$ cat src/rtl/multi_req_ack_pkg.sv
// Shared types and limits for the multi-channel req/ack block.
// FSM state encoding plus parameter bounds and an index-width helper.
package multi_req_ack_pkg;

   localparam int ACK_LAT_MIN = 2;
   localparam int ACK_LAT_MAX = 16;
   localparam int NUM_CH_MAX  = 16;

   typedef enum logic [1:0] {
      IDLE = 2'd0,
      WAIT = 2'd1,
      ACK  = 2'd2
   } state_t;

   function automatic int idx_w(input int n);
      return (n > 1) ? $clog2(n) : 1;
   endfunction

endpackage

$ cat src/rtl/multi_req_ack_if.sv
// Request/acknowledge bundle between a requester and multi_req_ack.
// The slave modport is the block side; master is the requester side.
interface multi_req_ack_if #(
   parameter int NUM_CH = 4
);

   localparam int IW = (NUM_CH > 1) ? $clog2(NUM_CH) : 1;

   logic [NUM_CH-1:0] req;
   logic [NUM_CH-1:0] ovf_clr;
   logic [NUM_CH-1:0] ack;
   logic              busy;
   logic [IW-1:0]     gnt_ch;
   logic [NUM_CH-1:0] ovf;

   modport master (
      output req,
      output ovf_clr,
      input  ack,
      input  busy,
      input  gnt_ch,
      input  ovf
   );

   modport slave (
      input  req,
      input  ovf_clr,
      output ack,
      output busy,
      output gnt_ch,
      output ovf
   );

endinterface

$ cat src/rtl/multi_req_ack_rr_arb.sv
// Round-robin picker: first pending channel at or after ptr, wrapping.
// ptr holds the channel one past the last grant (0 after reset).
module rr_arb
   import multi_req_ack_pkg::*;
#(
   parameter int NUM_CH = 4
) (
   input  logic [NUM_CH-1:0]        pending,
   input  logic [idx_w(NUM_CH)-1:0] ptr,
   output logic                     gnt_valid,
   output logic [idx_w(NUM_CH)-1:0] gnt_idx
);

   localparam int IW = idx_w(NUM_CH);

   logic found;
   int   c;

   always_comb begin
      gnt_valid = |pending;
      gnt_idx   = '0;
      found     = 1'b0;
      c         = 0;
      for (int k = 0; k < NUM_CH; k++) begin
         c = int'(ptr) + k;
         if (c >= NUM_CH) c = c - NUM_CH;
         if (!found && |(pending & (NUM_CH'(1) << c))) begin
            found   = 1'b1;
            gnt_idx = IW'(c);
         end
      end
   end

endmodule

$ cat src/rtl/multi_req_ack.sv
// Multi-channel req/ack server: rise detect, round-robin grant, fixed ack latency.
// Define MULTI_REQ_ACK_SVA_EN to compile in the protocol assertions.
module multi_req_ack
   import multi_req_ack_pkg::*;
#(
   parameter int NUM_CH  = 4,
   parameter int ACK_LAT = 2
) (
   input logic            clk,
   input logic            rst_n,
   multi_req_ack_if.slave bus
);

   localparam int IW = idx_w(NUM_CH);
   localparam int CW = 4;

   if (NUM_CH < 1 || NUM_CH > NUM_CH_MAX) begin : g_bad_num_ch
      $fatal(1, "multi_req_ack: NUM_CH %0d out of range", NUM_CH);
   end
   if (ACK_LAT < ACK_LAT_MIN || ACK_LAT > ACK_LAT_MAX) begin : g_bad_ack_lat
      $fatal(1, "multi_req_ack: ACK_LAT %0d out of range", ACK_LAT);
   end

   state_t            state;
   state_t            state_n;
   logic [CW-1:0]     cnt;
   logic [CW-1:0]     cnt_n;
   logic [NUM_CH-1:0] req_q;
   logic [NUM_CH-1:0] pending;
   logic [NUM_CH-1:0] rise;
   logic [NUM_CH-1:0] gnt_mask;
   logic [NUM_CH-1:0] ack_q;
   logic [NUM_CH-1:0] ack_n;
   logic [NUM_CH-1:0] ovf_q;
   logic [IW-1:0]     ptr;
   logic [IW-1:0]     gnt_q;
   logic [IW-1:0]     gnt_idx;
   logic              gnt_valid;
   logic              grant;
   logic              busy;

   rr_arb #(
      .NUM_CH (NUM_CH)
   ) u_arb (
      .pending   (pending),
      .ptr       (ptr),
      .gnt_valid (gnt_valid),
      .gnt_idx   (gnt_idx)
   );

   assign rise     = bus.req & ~req_q;
   assign grant    = (state == IDLE) && gnt_valid;
   assign gnt_mask = grant ? (NUM_CH'(1) << gnt_idx) : '0;
   assign busy     = (state != IDLE);

   assign bus.ack    = ack_q;
   assign bus.busy   = busy;
   assign bus.gnt_ch = gnt_q;
   assign bus.ovf    = ovf_q;

   // WAIT spans ACK_LAT-2 cycles, so the counter starts at ACK_LAT-3.
   always_comb begin
      state_n = state;
      cnt_n   = cnt;
      ack_n   = '0;
      unique case (state)
         IDLE: begin
            if (gnt_valid) begin
               if (ACK_LAT == ACK_LAT_MIN) begin
                  state_n = ACK;
                  ack_n   = NUM_CH'(1) << gnt_idx;
               end else begin
                  state_n = WAIT;
                  cnt_n   = CW'((ACK_LAT > 2) ? ACK_LAT - 3 : 0);
               end
            end
         end
         WAIT: begin
            if (cnt == '0) begin
               state_n = ACK;
               ack_n   = NUM_CH'(1) << gnt_q;
            end else begin
               cnt_n = cnt - 1'b1;
            end
         end
         ACK:     state_n = IDLE;
         default: state_n = IDLE;
      endcase
   end

   always_ff @(posedge clk or negedge rst_n) begin
      if (!rst_n) begin
         state <= IDLE;
         cnt   <= '0;
         ack_q <= '0;
      end else begin
         state <= state_n;
         cnt   <= cnt_n;
         ack_q <= ack_n;
      end
   end

   // A granted bit clears before the same-edge rise re-sets it.
   always_ff @(posedge clk or negedge rst_n) begin
      if (!rst_n) begin
         req_q   <= '0;
         pending <= '0;
         ovf_q   <= '0;
      end else begin
         req_q   <= bus.req;
         pending <= (pending & ~gnt_mask) | rise;
         ovf_q   <= (ovf_q & ~bus.ovf_clr)
                  | (rise & pending & ~gnt_mask);
      end
   end

   always_ff @(posedge clk or negedge rst_n) begin
      if (!rst_n) begin
         ptr   <= '0;
         gnt_q <= '0;
      end else if (grant) begin
         gnt_q <= gnt_idx;
         ptr   <= (gnt_idx == IW'(NUM_CH - 1)) ? '0 : gnt_idx + 1'b1;
      end
   end

`ifdef MULTI_REQ_ACK_SVA_EN
   a_ack_onehot: assert property (@(posedge clk) disable iff (!rst_n)
      $onehot0(ack_q));

   a_ack_state: assert property (@(posedge clk) disable iff (!rst_n)
      (|ack_q) |-> (state == ACK));

   for (genvar i = 0; i < NUM_CH; i++) begin : g_lat
      a_lat: assert property (@(posedge clk) disable iff (!rst_n)
         ($rose(bus.req[i]) && state == IDLE && pending == '0
          && (rise & ~(NUM_CH'(1) << i)) == '0)
         |-> ##ACK_LAT $rose(ack_q[i]));
   end

   a_busy_fall: assert property (@(posedge clk) disable iff (!rst_n)
      $fell(busy) |-> $past(|ack_q));
`endif

endmodule
$ cat src/flat_wrapper.sv
// flat-port wrapper written by rule: the top's interface ports become plain ports
module multi_req_ack_flat import multi_req_ack_pkg::*;
#(
   parameter int NUM_CH  = 4,
   parameter int ACK_LAT = 2
)
  (clk, rst_n, bus_req, bus_ovf_clr, bus_ack, bus_busy, bus_gnt_ch, bus_ovf);
  multi_req_ack_if #(.NUM_CH(NUM_CH)) bus_i ();
  input logic clk;
  input logic rst_n;
  input wire logic [$bits(bus_i.req)-1:0] bus_req;
  input wire logic [$bits(bus_i.ovf_clr)-1:0] bus_ovf_clr;
  output wire logic [$bits(bus_i.ack)-1:0] bus_ack;
  output wire logic [$bits(bus_i.busy)-1:0] bus_busy;
  output wire logic [$bits(bus_i.gnt_ch)-1:0] bus_gnt_ch;
  output wire logic [$bits(bus_i.ovf)-1:0] bus_ovf;
  assign bus_i.req = bus_req;
  assign bus_i.ovf_clr = bus_ovf_clr;
  assign bus_ack = bus_i.ack;
  assign bus_busy = bus_i.busy;
  assign bus_gnt_ch = bus_i.gnt_ch;
  assign bus_ovf = bus_i.ovf;
  multi_req_ack #(.NUM_CH(NUM_CH), .ACK_LAT(ACK_LAT)) u_core (.clk(clk), .rst_n(rst_n), .bus(bus_i));
endmodule
$ cat config.mk
export PLATFORM = asap7
export DESIGN_NAME = multi_req_ack_flat
export DESIGN_NICKNAME = d
export VERILOG_FILES = /design/src/rtl/multi_req_ack_pkg.sv /design/src/rtl/multi_req_ack_if.sv /design/src/rtl/multi_req_ack_rr_arb.sv /design/src/rtl/multi_req_ack.sv /design/src/flat_wrapper.sv
export SDC_FILE = /design/constraint.sdc
export NUM_CORES = 1
export LEC_CHECK = 0
export ABC_AREA = 1
export BUFFER_PORTS_ARGS = -buffer_cell BUFx4_ASAP7_75t_R
export CAP_MARGIN = 40
export CORE_AREA = 1 1 7 7.2
export CORNER = WC
export DETAILED_ROUTE_END_ITERATION = 12
export DIE_AREA = 0 0 8 8.2
export GPL_TIMING_DRIVEN = 0
export PLACE_DENSITY = 0.92
export SETUP_SLACK_MARGIN = 5.0
export SKIP_CTS_REPAIR_TIMING = 1
export SLEW_MARGIN = 20
export SYNTH_ARGS = -nofsm -noshare
export SYNTH_HDL_FRONTEND = slang
export SYNTH_HIERARCHICAL = 1
export SYNTH_MINIMUM_KEEP_SIZE = 0
export SYNTH_SLANG_ARGS = --single-unit
$ cat constraint.sdc
# times in ps, capacitances in fF
create_clock -name clk -period 1120 [get_ports clk]
set_input_delay 56 -clock clk [delete_from_list [all_inputs] [get_ports clk]]
set_output_delay 56 -clock clk [all_outputs]
set_load 1 [all_outputs]
== After elaboration in Yosys (flattened, before gate mapping) ==
Index checks and enable logic that the tools add are counted.

* Flip-flop bits (word level): 26
* Bits of input ports: 10
* Word-level logic and storage cells: 82

* $add $sub $neg: 9
* Order comparisons: 4
* Equality and inequality tests: 4
* Shift operators: 6
* Mux-type cells: 19
* Bitwise gates (word level): 15
* Reductions and logical operators: 17

{| class="wikitable"
|+ Operators with widths
! operator !! number
|-
| 2-to-1 mux 32 bit || 4
|-
| left shift 1 x 32 -> 4 bit (first input constant) || 4
|-
| bitwise AND 4 bit || 9
|-
| OR reduction 4 bit || 5
|-
| 2-to-1 mux 2 bit || 7
|-
| 2-to-1 mux 4 bit || 3
|-
| NOT 4 bit || 3
|-
| subtractor 3 x 3 -> 4 bit (second input constant) || 3
|-
| >= comparator 3 bit (second input constant) || 3
|-
| bitwise OR 4 bit || 2
|-
| one-hot mux 4 bit (2 select lines) || 1
|-
| left shift 1 x 2 -> 4 bit (first input constant) || 2
|-
| adder 2 x 2 -> 3 bit (second input constant) || 2
|-
| logical AND 1 bit || 4
|-
| logical NOT 4 bit || 1
|-
| inequality test 2 x 1 -> 1 bit (second input constant) || 2
|-
| one-hot mux 2 bit (2 select lines) || 1
|-
| AND reduction 2 bit || 2
|-
| subtractor 2 x 3 -> 4 bit (second input constant) || 1
|-
| subtractor 4 x 1 -> 4 bit (second input constant) || 1
|-
| adder 2 x 1 -> 3 bit (second input constant) || 1
|-
| >= comparator 2 x 3 -> 1 bit (second input constant) || 1
|-
| logical NOT 1 bit || 3
|-
| 2-to-1 mux 1 bit || 3
|-
| other kinds (6) || 6
|}

== Logic depth before layout (Yosys ltp) ==
Gate-level depths: netlist of run 1.

* Depth after elaboration: 20
* Gate-level depth with buffers: 15

== Cells and area by module ==
The synthesis of run 1 kept the hierarchy.

{| class="wikitable"
|+ By module, submodules not included
! module !! times used !! cells each !! area each (um^2) !! sequential area each (um^2)
|-
| multi_req_ack || 1 || 81 || 13.020 || 7.961
|-
| rr_arb || 1 || 64 || 7.567 || 0.000
|}

== Worst setup path after synthesis of run 1 ==
OpenSTA, ideal clock, no wires.

* Path type: register -> register
* Start: register u_core.ptr[1]
* End: register u_core.pending[0]
* Library setup time: 38.5 ps
* Arrival time: 470.9 ps
* Required time: 1081.5 ps
* Slack: 610.6 ps
* Cell stages (with the launch flop): 15
* Buffers on the path: 1
* Cells stage by stage: DFFASRHQNx1 -> INVx1 -> BUFx12f -> INVx8 -> NAND2x2 -> NOR2x2 -> NOR2x2 -> NAND2x2 -> NOR2x2 -> NAND3x1 -> NAND3x1 -> INVx1 -> NAND2x1 -> NOR2x1 -> OAI21x1

* Cells in the longest elaborated chain, start to end: 20
* Elaborated cells on any way between the ends: 45
* Those cells by class: add/sub (7); order compare (4); shift (5); mux (12); bitwise (7); reduce/logical (10)

{| class="wikitable"
|+ Ends and longest elaborated chain
! element !! line !! text
|-
| from (decl) || multi_req_ack.sv:35 || <nowiki>logic [IW-1:0] ptr;</nowiki>
|-
| from (signal assigned) || multi_req_ack.sv:123 || <nowiki>ptr <= (gnt_idx == IW'(NUM_CH - 1)) ? '0 : gnt_idx + 1'b1;</nowiki>
|-
| branches (longest 14 deep; another with subtractor 3 x 3 -> 4 bit) || - ||
|-
| 2-to-1 mux 2 bit * || multi_req_ack_rr_arb.sv:27 || <nowiki>if (!found && |(pending & (NUM_CH'(1) << c))) begin</nowiki>
|-
| named net u_core.gnt_idx[1] || multi_req_ack.sv:37 || <nowiki>logic [IW-1:0] gnt_idx;</nowiki>
|-
| left shift 1 x 2 -> 4 bit * || multi_req_ack.sv:53 || <nowiki>assign gnt_mask = grant ? (NUM_CH'(1) << gnt_idx) : '0;</nowiki>
|-
| 2-to-1 mux 4 bit * || multi_req_ack.sv:53 ||
|-
| NOT 4 bit * || multi_req_ack.sv:111 || <nowiki>pending <= (pending & ~gnt_mask) | rise;</nowiki>
|-
| bitwise AND 4 bit * || multi_req_ack.sv:111 ||
|-
| bitwise OR 4 bit * || multi_req_ack.sv:111 ||
|-
| to (signal assigned) || multi_req_ack.sv:111 ||
|-
| to (decl) || multi_req_ack.sv:29 || <nowiki>logic [NUM_CH-1:0] pending;</nowiki>
|}

Mark *: on every way through the listed nets, which the timed path passes.
A chain may end at the register's enable or synchronous reset.

== Worst setup path after layout of run 1 ==
* Start: register u_core.pending[1]
* End: register u_core.pending[0]

* Cells in the longest elaborated chain, start to end: 17
* Elaborated cells on any way between the ends: 28
* Those cells by class: shift (1); mux (8); bitwise (7); reduce/logical (12)

{| class="wikitable"
|+ Ends and longest elaborated chain
! element !! line
|-
| bitwise AND 4 bit || multi_req_ack_rr_arb.sv:27
|-
| OR reduction 4 bit || multi_req_ack_rr_arb.sv:27
|-
| 2-to-1 mux 1 bit || multi_req_ack_rr_arb.sv:27
|-
| logical NOT 1 bit || multi_req_ack_rr_arb.sv:27
|-
| logical AND 1 bit || multi_req_ack_rr_arb.sv:27
|-
| 2-to-1 mux 1 bit || multi_req_ack_rr_arb.sv:27
|-
| logical NOT 1 bit || multi_req_ack_rr_arb.sv:27
|-
| logical AND 1 bit || multi_req_ack_rr_arb.sv:27
|-
| [... 2 more ...] || -
|-
| logical AND 1 bit || multi_req_ack_rr_arb.sv:27
|-
| 2-to-1 mux 2 bit * || multi_req_ack_rr_arb.sv:27
|-
| named net u_core.gnt_idx[1] || multi_req_ack.sv:37
|-
| left shift 1 x 2 -> 4 bit * || multi_req_ack.sv:53
|-
| 2-to-1 mux 4 bit * || multi_req_ack.sv:53
|-
| NOT 4 bit * || multi_req_ack.sv:111
|-
| bitwise AND 4 bit * || multi_req_ack.sv:111
|-
| bitwise OR 4 bit * || multi_req_ack.sv:111
|}

Mark *: on every way through the listed nets, which the timed path passes. The rest lies on a longest branch.

==> reports/qor_table.md, run 1 <==
| Group | Quantity | This run |
| --- | --- | --- |
| synth | Flip-flop and latch count after synthesis | 21 |
| floorplanning | Area of the die | 65.60 um^2 |
| placement | Number of instances in the placed design | 229 |
| routing | Via-per-instance ratio | 5.403 |
| setup path | Crit path launch | u_core/pending[1]$_DFF_PN0_ |
| sta | Max transition margin | 71.18% |
| power | Overall power | 0.1381 mW |
| sta | Final hold violation count | 0 |
| routing | Final ANT Viol Nets | 0 |
| cells and area | Nets | 205 |
| floorplanning | Count of pins on the block boundary | 21 |
| floorplanning | Core region area | 35.28 um^2 |
| sta | Share of the clock period used by the worst path | 49.98% |
| clock tree | Number of buffers created by CTS | 3 |
| floorplanning | Starting utilization of the core area | 58.35% |
| clock tree | CTS Sinks | 21 |
| cells and area | Fraction of final layout cells with drive strength greater than 1 | 30.41% |
| routing | M2 wire length | 93 um |
| setup path | Worst EP required | 1166 ps |
| synth | Most used flip-flop cell after synthesis | DFFASRHQNx1_ASAP7_75t_R |
| routing | Routed length per instance | 1.374 um |
| routing | First DRT Iteration DRCs | 19 |
| cells and area | Number of antenna diodes | 0 |
| power | Comb pwr share | 72.4% |
| sta | Slew Limit Fails | 0 |
| sta | RSZ-0062 raised after global routing | no |
| power | Internal power of the cells | 0.06932 mW |
| global routing | Sum of overflow across all layers after global routing | 0 |
| setup path | Critical Path End Type | flip-flop |
| hold path | Class of the tightest hold or removal check | in2async |
| setup path | CP max-delay cell | DFFASRHQNx1_ASAP7_75t_R |
| global routing | Via count of the first global-routing pass | 1321 |
| cells and area | Layout Utilization | 72.11% |
| clock tree | Buffers from clock root to sink, at most | 2 |
| synth | Fraction of synthesis flops using an asynchronous set or reset pin | 100.0% |
| global routing | GRT Total Usage | 6.511% |
| synth | Proportion of netlist area held by the largest area contributor | 38.67% |
| synth | Most numerous cell types in the synthesized netlist | INVx1_ASAP7_75t_R (27), DFFASRHQNx1_ASAP7_75t_R (21), NOR2x1_ASAP7_75t_R (16) |
| synth | Most used standard cell by instance count after synthesis | INVx1_ASAP7_75t_R |
| routing | M4 Routed Length | 19 um |
| setup path | Critical path arrival | 606 ps |
| setup path | Critical path cell sequence | INVx1 -> INVx1 -> NOR3x1 -> NOR2x2 -> INVx1 -> NOR2x1 -> NOR2x1 -> AOI21x1 -> NAND3x1 -> INVx1 -> NAND2x1 -> NOR2x1 -> OAI21x1 |
| setup path | CP max FO | 5 |
| power | Sequential share of power | 22.0% |
| setup path | RR Startpoint | u_core/pending[1]$_DFF_PN0_ |
| floorplanning | Die extent in x | 8 um |
| sta | Clock skew | 7.708 ps |
| synth | Cell taking the most area after synthesis | DFFASRHQNx1_ASAP7_75t_R |
| synth | Combined area of all synthesized cells | 20.59 um^2 |
| routing | Number of remaining DRC errors | 0 |
| synth | Post-synthesis average cell area | 0.1420 um^2 |
| cells and area | Non-Filler Cell Area, Final | 25.44 um^2 |
| synth | Count of unique library cells instantiated by Yosys | 23 |
| routing | Number of iterations in the first detailed-routing pass | 2 |
| setup path | Type of the worst setup path | reg2reg |
| floorplanning | Number of rows created at floorplan | 22 |
| routing | Wire length on M3 | 196 um |
| synth | Sequential area share after synthesis | 38.67% |
| placement | Worst slack at placement | 569.3 ps |
| clock tree | Clock tree from TritonCTS | built |
| cells and area | Multi-input logic area | 10.35 um^2 |
| cells and area | FF/Latch Area | 7.961 um^2 |
| sta | Maximum clock rate | 1.786 GHz |
| power | Largest vdd supply drop | 0.002110 V |
| sta | Actual transition at the worst max-transition pin | 92.23 ps |
| floorplanning | Height of the die | 8.200 um |
| power | Clock group share of total power | 5.6% |
| clock tree | CTS clock-pin slew for the worst setup and hold paths | 54 ps |
| power | Power density over cell area | 5427 nW/um^2 |
| setup path | Longest individual stage delay on the worst path | 112 ps |
| setup path | Dominant cell type by count on the critical path | INVx1_ASAP7_75t_R |
| sta | Final setup TNS | 0 ps |
| clock tree | Clk root buf | BUFx2_ASAP7_75t_R |
| synth | Number of instances in the synthesized netlist | 145 |
| synth | Number of synthesis warnings | 34 |
| run | Max-cap viol count | 0 |
| clock tree | H-tree levels | 1 |
| sta | Final setup violation count | 0 |
| cells and area | Number of fill cells in the layout | 169 |
| placement | Post-DP Area | 24.79 um^2 |
| setup path | Critical Path Source Type | flip-flop |
| power | Sw Pwr | 0.06852 mW |
| status | Result of the run | finished, final reports clean |
| global routing | First-pass GRT wire length | 552 um |
| setup path | CP delay by family, top | simple AND/OR/NAND/NOR gates |
| placement | Routability congestion estimate | 0.4822 |
| cells and area | Area growth from synthesis to layout | 23.58% |
| clock tree | Clock latency of the later-clocked register in the worst-skew pair | 69 ps |
| sta | Hold Slack | 11.16 ps |
| setup path | Number of buffers and inverters on the critical path | 4 |
| synth | Top post-synthesis cells by area | DFFASRHQNx1_ASAP7_75t_R (39%), NAND3x1_ASAP7_75t_R (7.8%), OAI21x1_ASAP7_75t_R (7.4%), NOR2x1_ASAP7_75t_R (6.8%), NAND2x1_ASAP7_75t_R (5.9%) |
| sta | PnR worst setup slack | 560.2 ps |
| global routing | Maximum number of pins on one net before global-route repair | 22 |
| placement | Detailed placer's ending HPWL | 275.6 um |
| power | Switching portion of total power | 49.63% |
| power | Total leakage power | 229.9 nW |
| cells and area | Non-filler cells, final | 238 |
| placement | Input/output buffers | 20 |
| routing | Via total after detailed routing | 1286 |
| sta | Min Clock Period, post-route | 559.8 ps |
| routing | Total detailed-routing wirelength | 327 um |
## path summary, 6_finish.rpt
kind / endpoint / slack (ps) / cells past startpoint
max: u_core/pending[0]$_DFF_PN0_ / 560 / 13
min: u_core/bus.ack[3]$_DFF_PN0_ / 11 / 2
max reg2reg: u_core/pending[0]$_DFF_PN0_ / 560 / 13
min reg2reg: u_core/pending[0]$_DFF_PN0_ / 84 / 1
max in group asynchronous: u_core/req_q[2]$_DFF_PN0_ / 1078 / 2
min in group clk: u_core/bus.ovf[2]$_DFF_PN0_ / 17 / 3
## cell type report
cell class                 count  area share (%)
timing repair buffer          25           9.456
buffer                         3           2.636
clock buffer                   4           1.146
tap                           44           5.043
inverter                      32           6.132
tie                           21           3.610
sequential                    21           31.29
multi-input combinational     88           40.69
## kinds of logic after synthesis
group,Yosys count,share of synthesized area [%]
simple gates,68,38.67
buf+inv,35,10.84
flops,21,38.67
compound gates,19,10.84
xor+xnor,1,0.7790
other cells,1,0.2125
## power by group through the flow
stage	Clock (mW)	Sequential, mW	Combinational, mW
detailed placement	0	0.0308	0.0998
finish	0.00777	0.0303	0.100
CTS	0.00778	0.0304	0.100
floorplan	0	0.0302	0.0844
global route	0.00819	0.0307	0.105
global placement	0	0.0305	0.0969
## sequential cells by signal (all words and copies together) (netlist names)
signal             count
u_core/bus.ack         4
u_core/pending         4
u_core/state           1
u_core/bus.ovf         4
u_core/bus.gnt_ch      2
u_core/req_q           4
u_core/ptr             2
## cells in the final DEF, fill, tap and decap left out, types with 7 or more instances in the layout
| master | count |
|---|---|
| DFFASRHQNx1_ASAP7_75t_R | 21 |
| NAND2x1_ASAP7_75t_R | 14 |
| NAND3x1_ASAP7_75t_R | 10 |
| NOR2x1_ASAP7_75t_R | 16 |
| INVx1_ASAP7_75t_R | 27 |
| NOR3x1_ASAP7_75t_R | 7 |
| BUFx4_ASAP7_75t_R | 20 |
| TIEHIx1_ASAP7_75t_R | 21 |
| OAI21x1_ASAP7_75t_R | 13 |
| BUFx2_ASAP7_75t_R | 9 |
## metal layers
| layer | track usage [%] | part of all wire [%] | vias to the layer above |
|---|---|---|---|
| M2 | 11.48 | 28 | 696 |
| M4 | 1.351 | 5.8 | 20 |
| M5 | 2.644 | 5.5 | 0 |
| M1 | - | - | 515 |
| M6 | 0 | 0 | 0 |
| M3 | 15.93 | 60 | 55 |
| M7 | 0 | 0 | - |
No activity file was read; power rests on OpenSTA's default activity.
==> inputs of run 2 (changes only) <==
--- a/config.mk
+++ b/config.mk
@@ -8,12 +8,12 @@
 export ABC_AREA = 1
 export BUFFER_PORTS_ARGS = -buffer_cell BUFx4_ASAP7_75t_R
 export CAP_MARGIN = 40
-export CORE_AREA = 1 1 7 7.2
+export CORE_AREA = 1 1 7.4 7.6
 export CORNER = WC
 export DETAILED_ROUTE_END_ITERATION = 12
-export DIE_AREA = 0 0 8 8.2
+export DIE_AREA = 0 0 8.4 8.6
 export GPL_TIMING_DRIVEN = 0
-export PLACE_DENSITY = 0.92
+export PLACE_DENSITY = 0.86
 export SETUP_SLACK_MARGIN = 5.0
 export SKIP_CTS_REPAIR_TIMING = 1
 export SLEW_MARGIN = 20
==> constraint.sdc (replaced) <==
# times in ps, capacitances in fF
create_clock -name clk -period 470 [get_ports clk]
set_input_delay 23.5 -clock clk [delete_from_list [all_inputs] [get_ports clk]]
set_output_delay 23.5 -clock clk [all_outputs]
set_load 1 [all_outputs]
==> run 2 against run 1 <==
Effect of this change:
- the flow now finishes with violations (setup timing)
- critical path depth rose by 1
- fmax rose by 11%
- design area rose by 13%
- highest routed layer unchanged
- routed wire length fell by 0.61%
- total power rose to 2.8 times the previous value
==> reports/qor_table.md, run 2 (synthesis gave the netlist of run 1 again) <==
| Group | Quantity | This run |
| --- | --- | --- |
| clock tree | Buffers from clock root to sink, at most | 2 |
| global routing | GRT Total Usage | 5.675% |
| sta | Final hold violation count | 0 |
| cells and area | Area growth from synthesis to layout | 39.09% |
| run | Max-cap viol count | 0 |
| routing | Via total after detailed routing | 1359 |
| routing | Total detailed-routing wirelength | 325 um |
| setup path | Type of the worst setup path | reg2reg |
| cells and area | Nets | 232 |
| sta | Final setup violation count | 13 |
| routing | First DRT Iteration DRCs | 23 |
| setup path | Dominant cell type by count on the critical path | NOR2x2_ASAP7_75t_R |
| sta | PnR worst setup slack | -34.12 ps |
| sta | Hold Slack | 5.612 ps |
| setup path | CP max-delay cell | DFFASRHQNx1_ASAP7_75t_R |
| clock tree | CTS Sinks | 21 |
| power | Power density over cell area | 13360 nW/um^2 |
| setup path | Critical path cell sequence | INVx2 -> BUFx12f -> INVx11 -> NAND2x2 -> NOR2x2 -> NOR2x2 -> NAND2x2 -> NOR2x2 -> AND2x4 -> OAI21x1 -> INVx2 -> BUFx6f -> XNOR2x2 -> OAI21x1 |
| clock tree | Number of buffers created by CTS | 3 |
| routing | Via-per-instance ratio | 5.052 |
| global routing | First-pass GRT wire length | 533 um |
| setup path | Critical path arrival | 548 ps |
| cells and area | Fraction of final layout cells with drive strength greater than 1 | 44.34% |
| floorplanning | Height of the die | 8.600 um |
| cells and area | Number of fill cells in the layout | 196 |
| placement | Detailed placer's ending HPWL | 245.2 um |
| power | Overall power | 0.3825 mW |
| floorplanning | Area of the die | 72.24 um^2 |
| setup path | Worst EP required | 514 ps |
| cells and area | Most common cell after layout, fill and taps aside | BUFx2_ASAP7_75t_R |
| power | Total leakage power | 280.3 nW |
| setup path | Critical Path End Type | flip-flop |
| sta | Clock skew | 8.104 ps |
| sta | RSZ-0062 raised after global routing | yes |
| cells and area | Non-filler cells, final | 269 |
| sta | Final setup TNS | -271.2 ps |
| power | Largest vdd supply drop | 0.003315 V |
| status | Violated checks | setup timing |
| sta | Maximum clock rate | 1.984 GHz |
| setup path | Number of buffers and inverters on the critical path | 5 |
| sta | Max transition margin | 56.09% |
| placement | Number of instances in the placed design | 233 |
| clock tree | H-tree levels | 1 |
| cells and area | Leading cell types in the layout, fill and taps excluded | BUFx2_ASAP7_75t_R (28), DFFASRHQNx1_ASAP7_75t_R (21), TIEHIx1_ASAP7_75t_R (21), BUFx4_ASAP7_75t_R (20), INVx1_ASAP7_75t_R (18) |
| setup path | Longest individual stage delay on the worst path | 109 ps |
| clock tree | Clock tree from TritonCTS | built |
| hold path | Class of the tightest hold or removal check | in2reg |
| clock tree | Clock latency of the later-clocked register in the worst-skew pair | 70 ps |
| placement | Input/output buffers | 20 |
| routing | Number of remaining DRC errors | 0 |
| floorplanning | Number of rows created at floorplan | 24 |
| floorplanning | Die extent in x | 8.400 um |
| sta | Slew Limit Fails | 0 |
| floorplanning | Core region area | 41.29 um^2 |
| routing | Final ANT Viol Nets | 0 |
| clock tree | Clk root buf | BUFx2_ASAP7_75t_R |
| setup path | CP delay by family, top | simple AND/OR/NAND/NOR gates |
| sta | Share of the clock period used by the worst path | 107.3% |
| clock tree | CTS clock-pin slew for the worst setup and hold paths | 56 ps |
| setup path | Critical Path Source Type | flip-flop |
| placement | Worst slack at placement | -65.48 ps |
| placement | Routability congestion estimate | 0.4997 |
| sta | Actual transition at the worst max-transition pin | 140.5 ps |
| cells and area | Number of antenna diodes | 0 |
| sta | Min Clock Period, post-route | 504.1 ps |
| status | Result of the run | finished, violations left |
| setup path | CP max FO | 5 |
| global routing | Via count of the first global-routing pass | 1223 |
| routing | Routed length per instance | 1.208 um |
| global routing | Maximum number of pins on one net before global-route repair | 22 |
| global routing | Sum of overflow across all layers after global routing | 0 |
| floorplanning | Starting utilization of the core area | 49.86% |
| routing | Number of iterations in the first detailed-routing pass | 4 |
| floorplanning | Count of pins on the block boundary | 21 |
run 2: cell count changes in the layout (fill, tap and decap cells not counted), moves of 2 or more:
cell	before	now
INVx1_ASAP7_75t_R	27	18
BUFx3_ASAP7_75t_R	0	2
INVx2_ASAP7_75t_R	4	11
BUFx2_ASAP7_75t_R	9	28
BUFx6f_ASAP7_75t_R	1	6
INVx3_ASAP7_75t_R	0	2
run 2: metal layers:
metal	GRT usage, %	routed length, um	vias up
M1	-	-	567
M2	11.74	115	725
M3	11.62	175	49
M4	1.657	17	18
M5	2.570	17	0
M6	0	0	0
M7	0	0	-
run 2: final timing paths:
check,startpoint,cells past startpoint,endpoint,slack [ps]
worst max register to register,u_core/ptr[1]$_DFFE_PN0P_,14,u_core/ptr[1]$_DFFE_PN0P_,-34
worst max-delay path,u_core/ptr[1]$_DFFE_PN0P_,14,u_core/ptr[1]$_DFFE_PN0P_,-34
min in group asynchronous,rst_n,3,u_core/bus.ack[3]$_DFF_PN0_,18
worst min-delay path,bus_ovf_clr[1],4,u_core/bus.ovf[1]$_DFF_PN0_,6
max in group asynchronous,rst_n,3,u_core/ptr[1]$_DFFE_PN0P_,412
worst min register to register,u_core/bus.gnt_ch[0]$_DFFE_PN0P_,1,u_core/bus.gnt_ch[0]$_DFFE_PN0P_,84
run 2: power breakdown:
group | leakage, nW | internal (mW) | switching (mW) | total, mW
sequential | 51.1 | 0.0616 | 0.0101 | 0.0717
clock | 7.07 | 0.0121 | 0.0123 | 0.0244
combinational | 222 | 0.132 | 0.155 | 0.286
total | 280 | 0.205 | 0.177 | 0.383
run 2: worst reg2reg max path: stages (launching register included):
cell	delay, ps
DFFASRHQNx1_ASAP7_75t_R	109
INVx2_ASAP7_75t_R	25
BUFx12f_ASAP7_75t_R	33
INVx11_ASAP7_75t_R	13
NAND2x2_ASAP7_75t_R	25
NOR2x2_ASAP7_75t_R	23
NOR2x2_ASAP7_75t_R	24
NAND2x2_ASAP7_75t_R	24
NOR2x2_ASAP7_75t_R	27
AND2x4_ASAP7_75t_R	32
OAI21x1_ASAP7_75t_R	16
INVx2_ASAP7_75t_R	27
BUFx6f_ASAP7_75t_R	32
XNOR2x2_ASAP7_75t_R	52
OAI21x1_ASAP7_75t_R	18
run 2: area by class of cell:
type / instances / area (um^2) / share of cell area [%]
inverters: 32 / 1.764 / 6.161
tie cells: 21 / 0.9185 / 3.208
well taps: 48 / 1.400 / 4.888
flip-flops and latches: 21 / 7.961 / 27.80
multi-input cells: 88 / 10.73 / 37.47
clock buffers: 4 / 0.4228 / 1.477
repair buffers: 52 / 4.768 / 16.65
plain buffers: 3 / 0.6707 / 2.342
run 2: metrics by stage:
stage / area [um^2] / util [%]
2_1_floorplan: 21.52 / -
3_3_place_gp: 24.96 / 60.45
3_5_place_dp: 24.96 / 60.45
4_1_cts: 25.38 / 61.48
5_1_grt: 28.64 / 69.35
6_report: 28.64 / 69.35
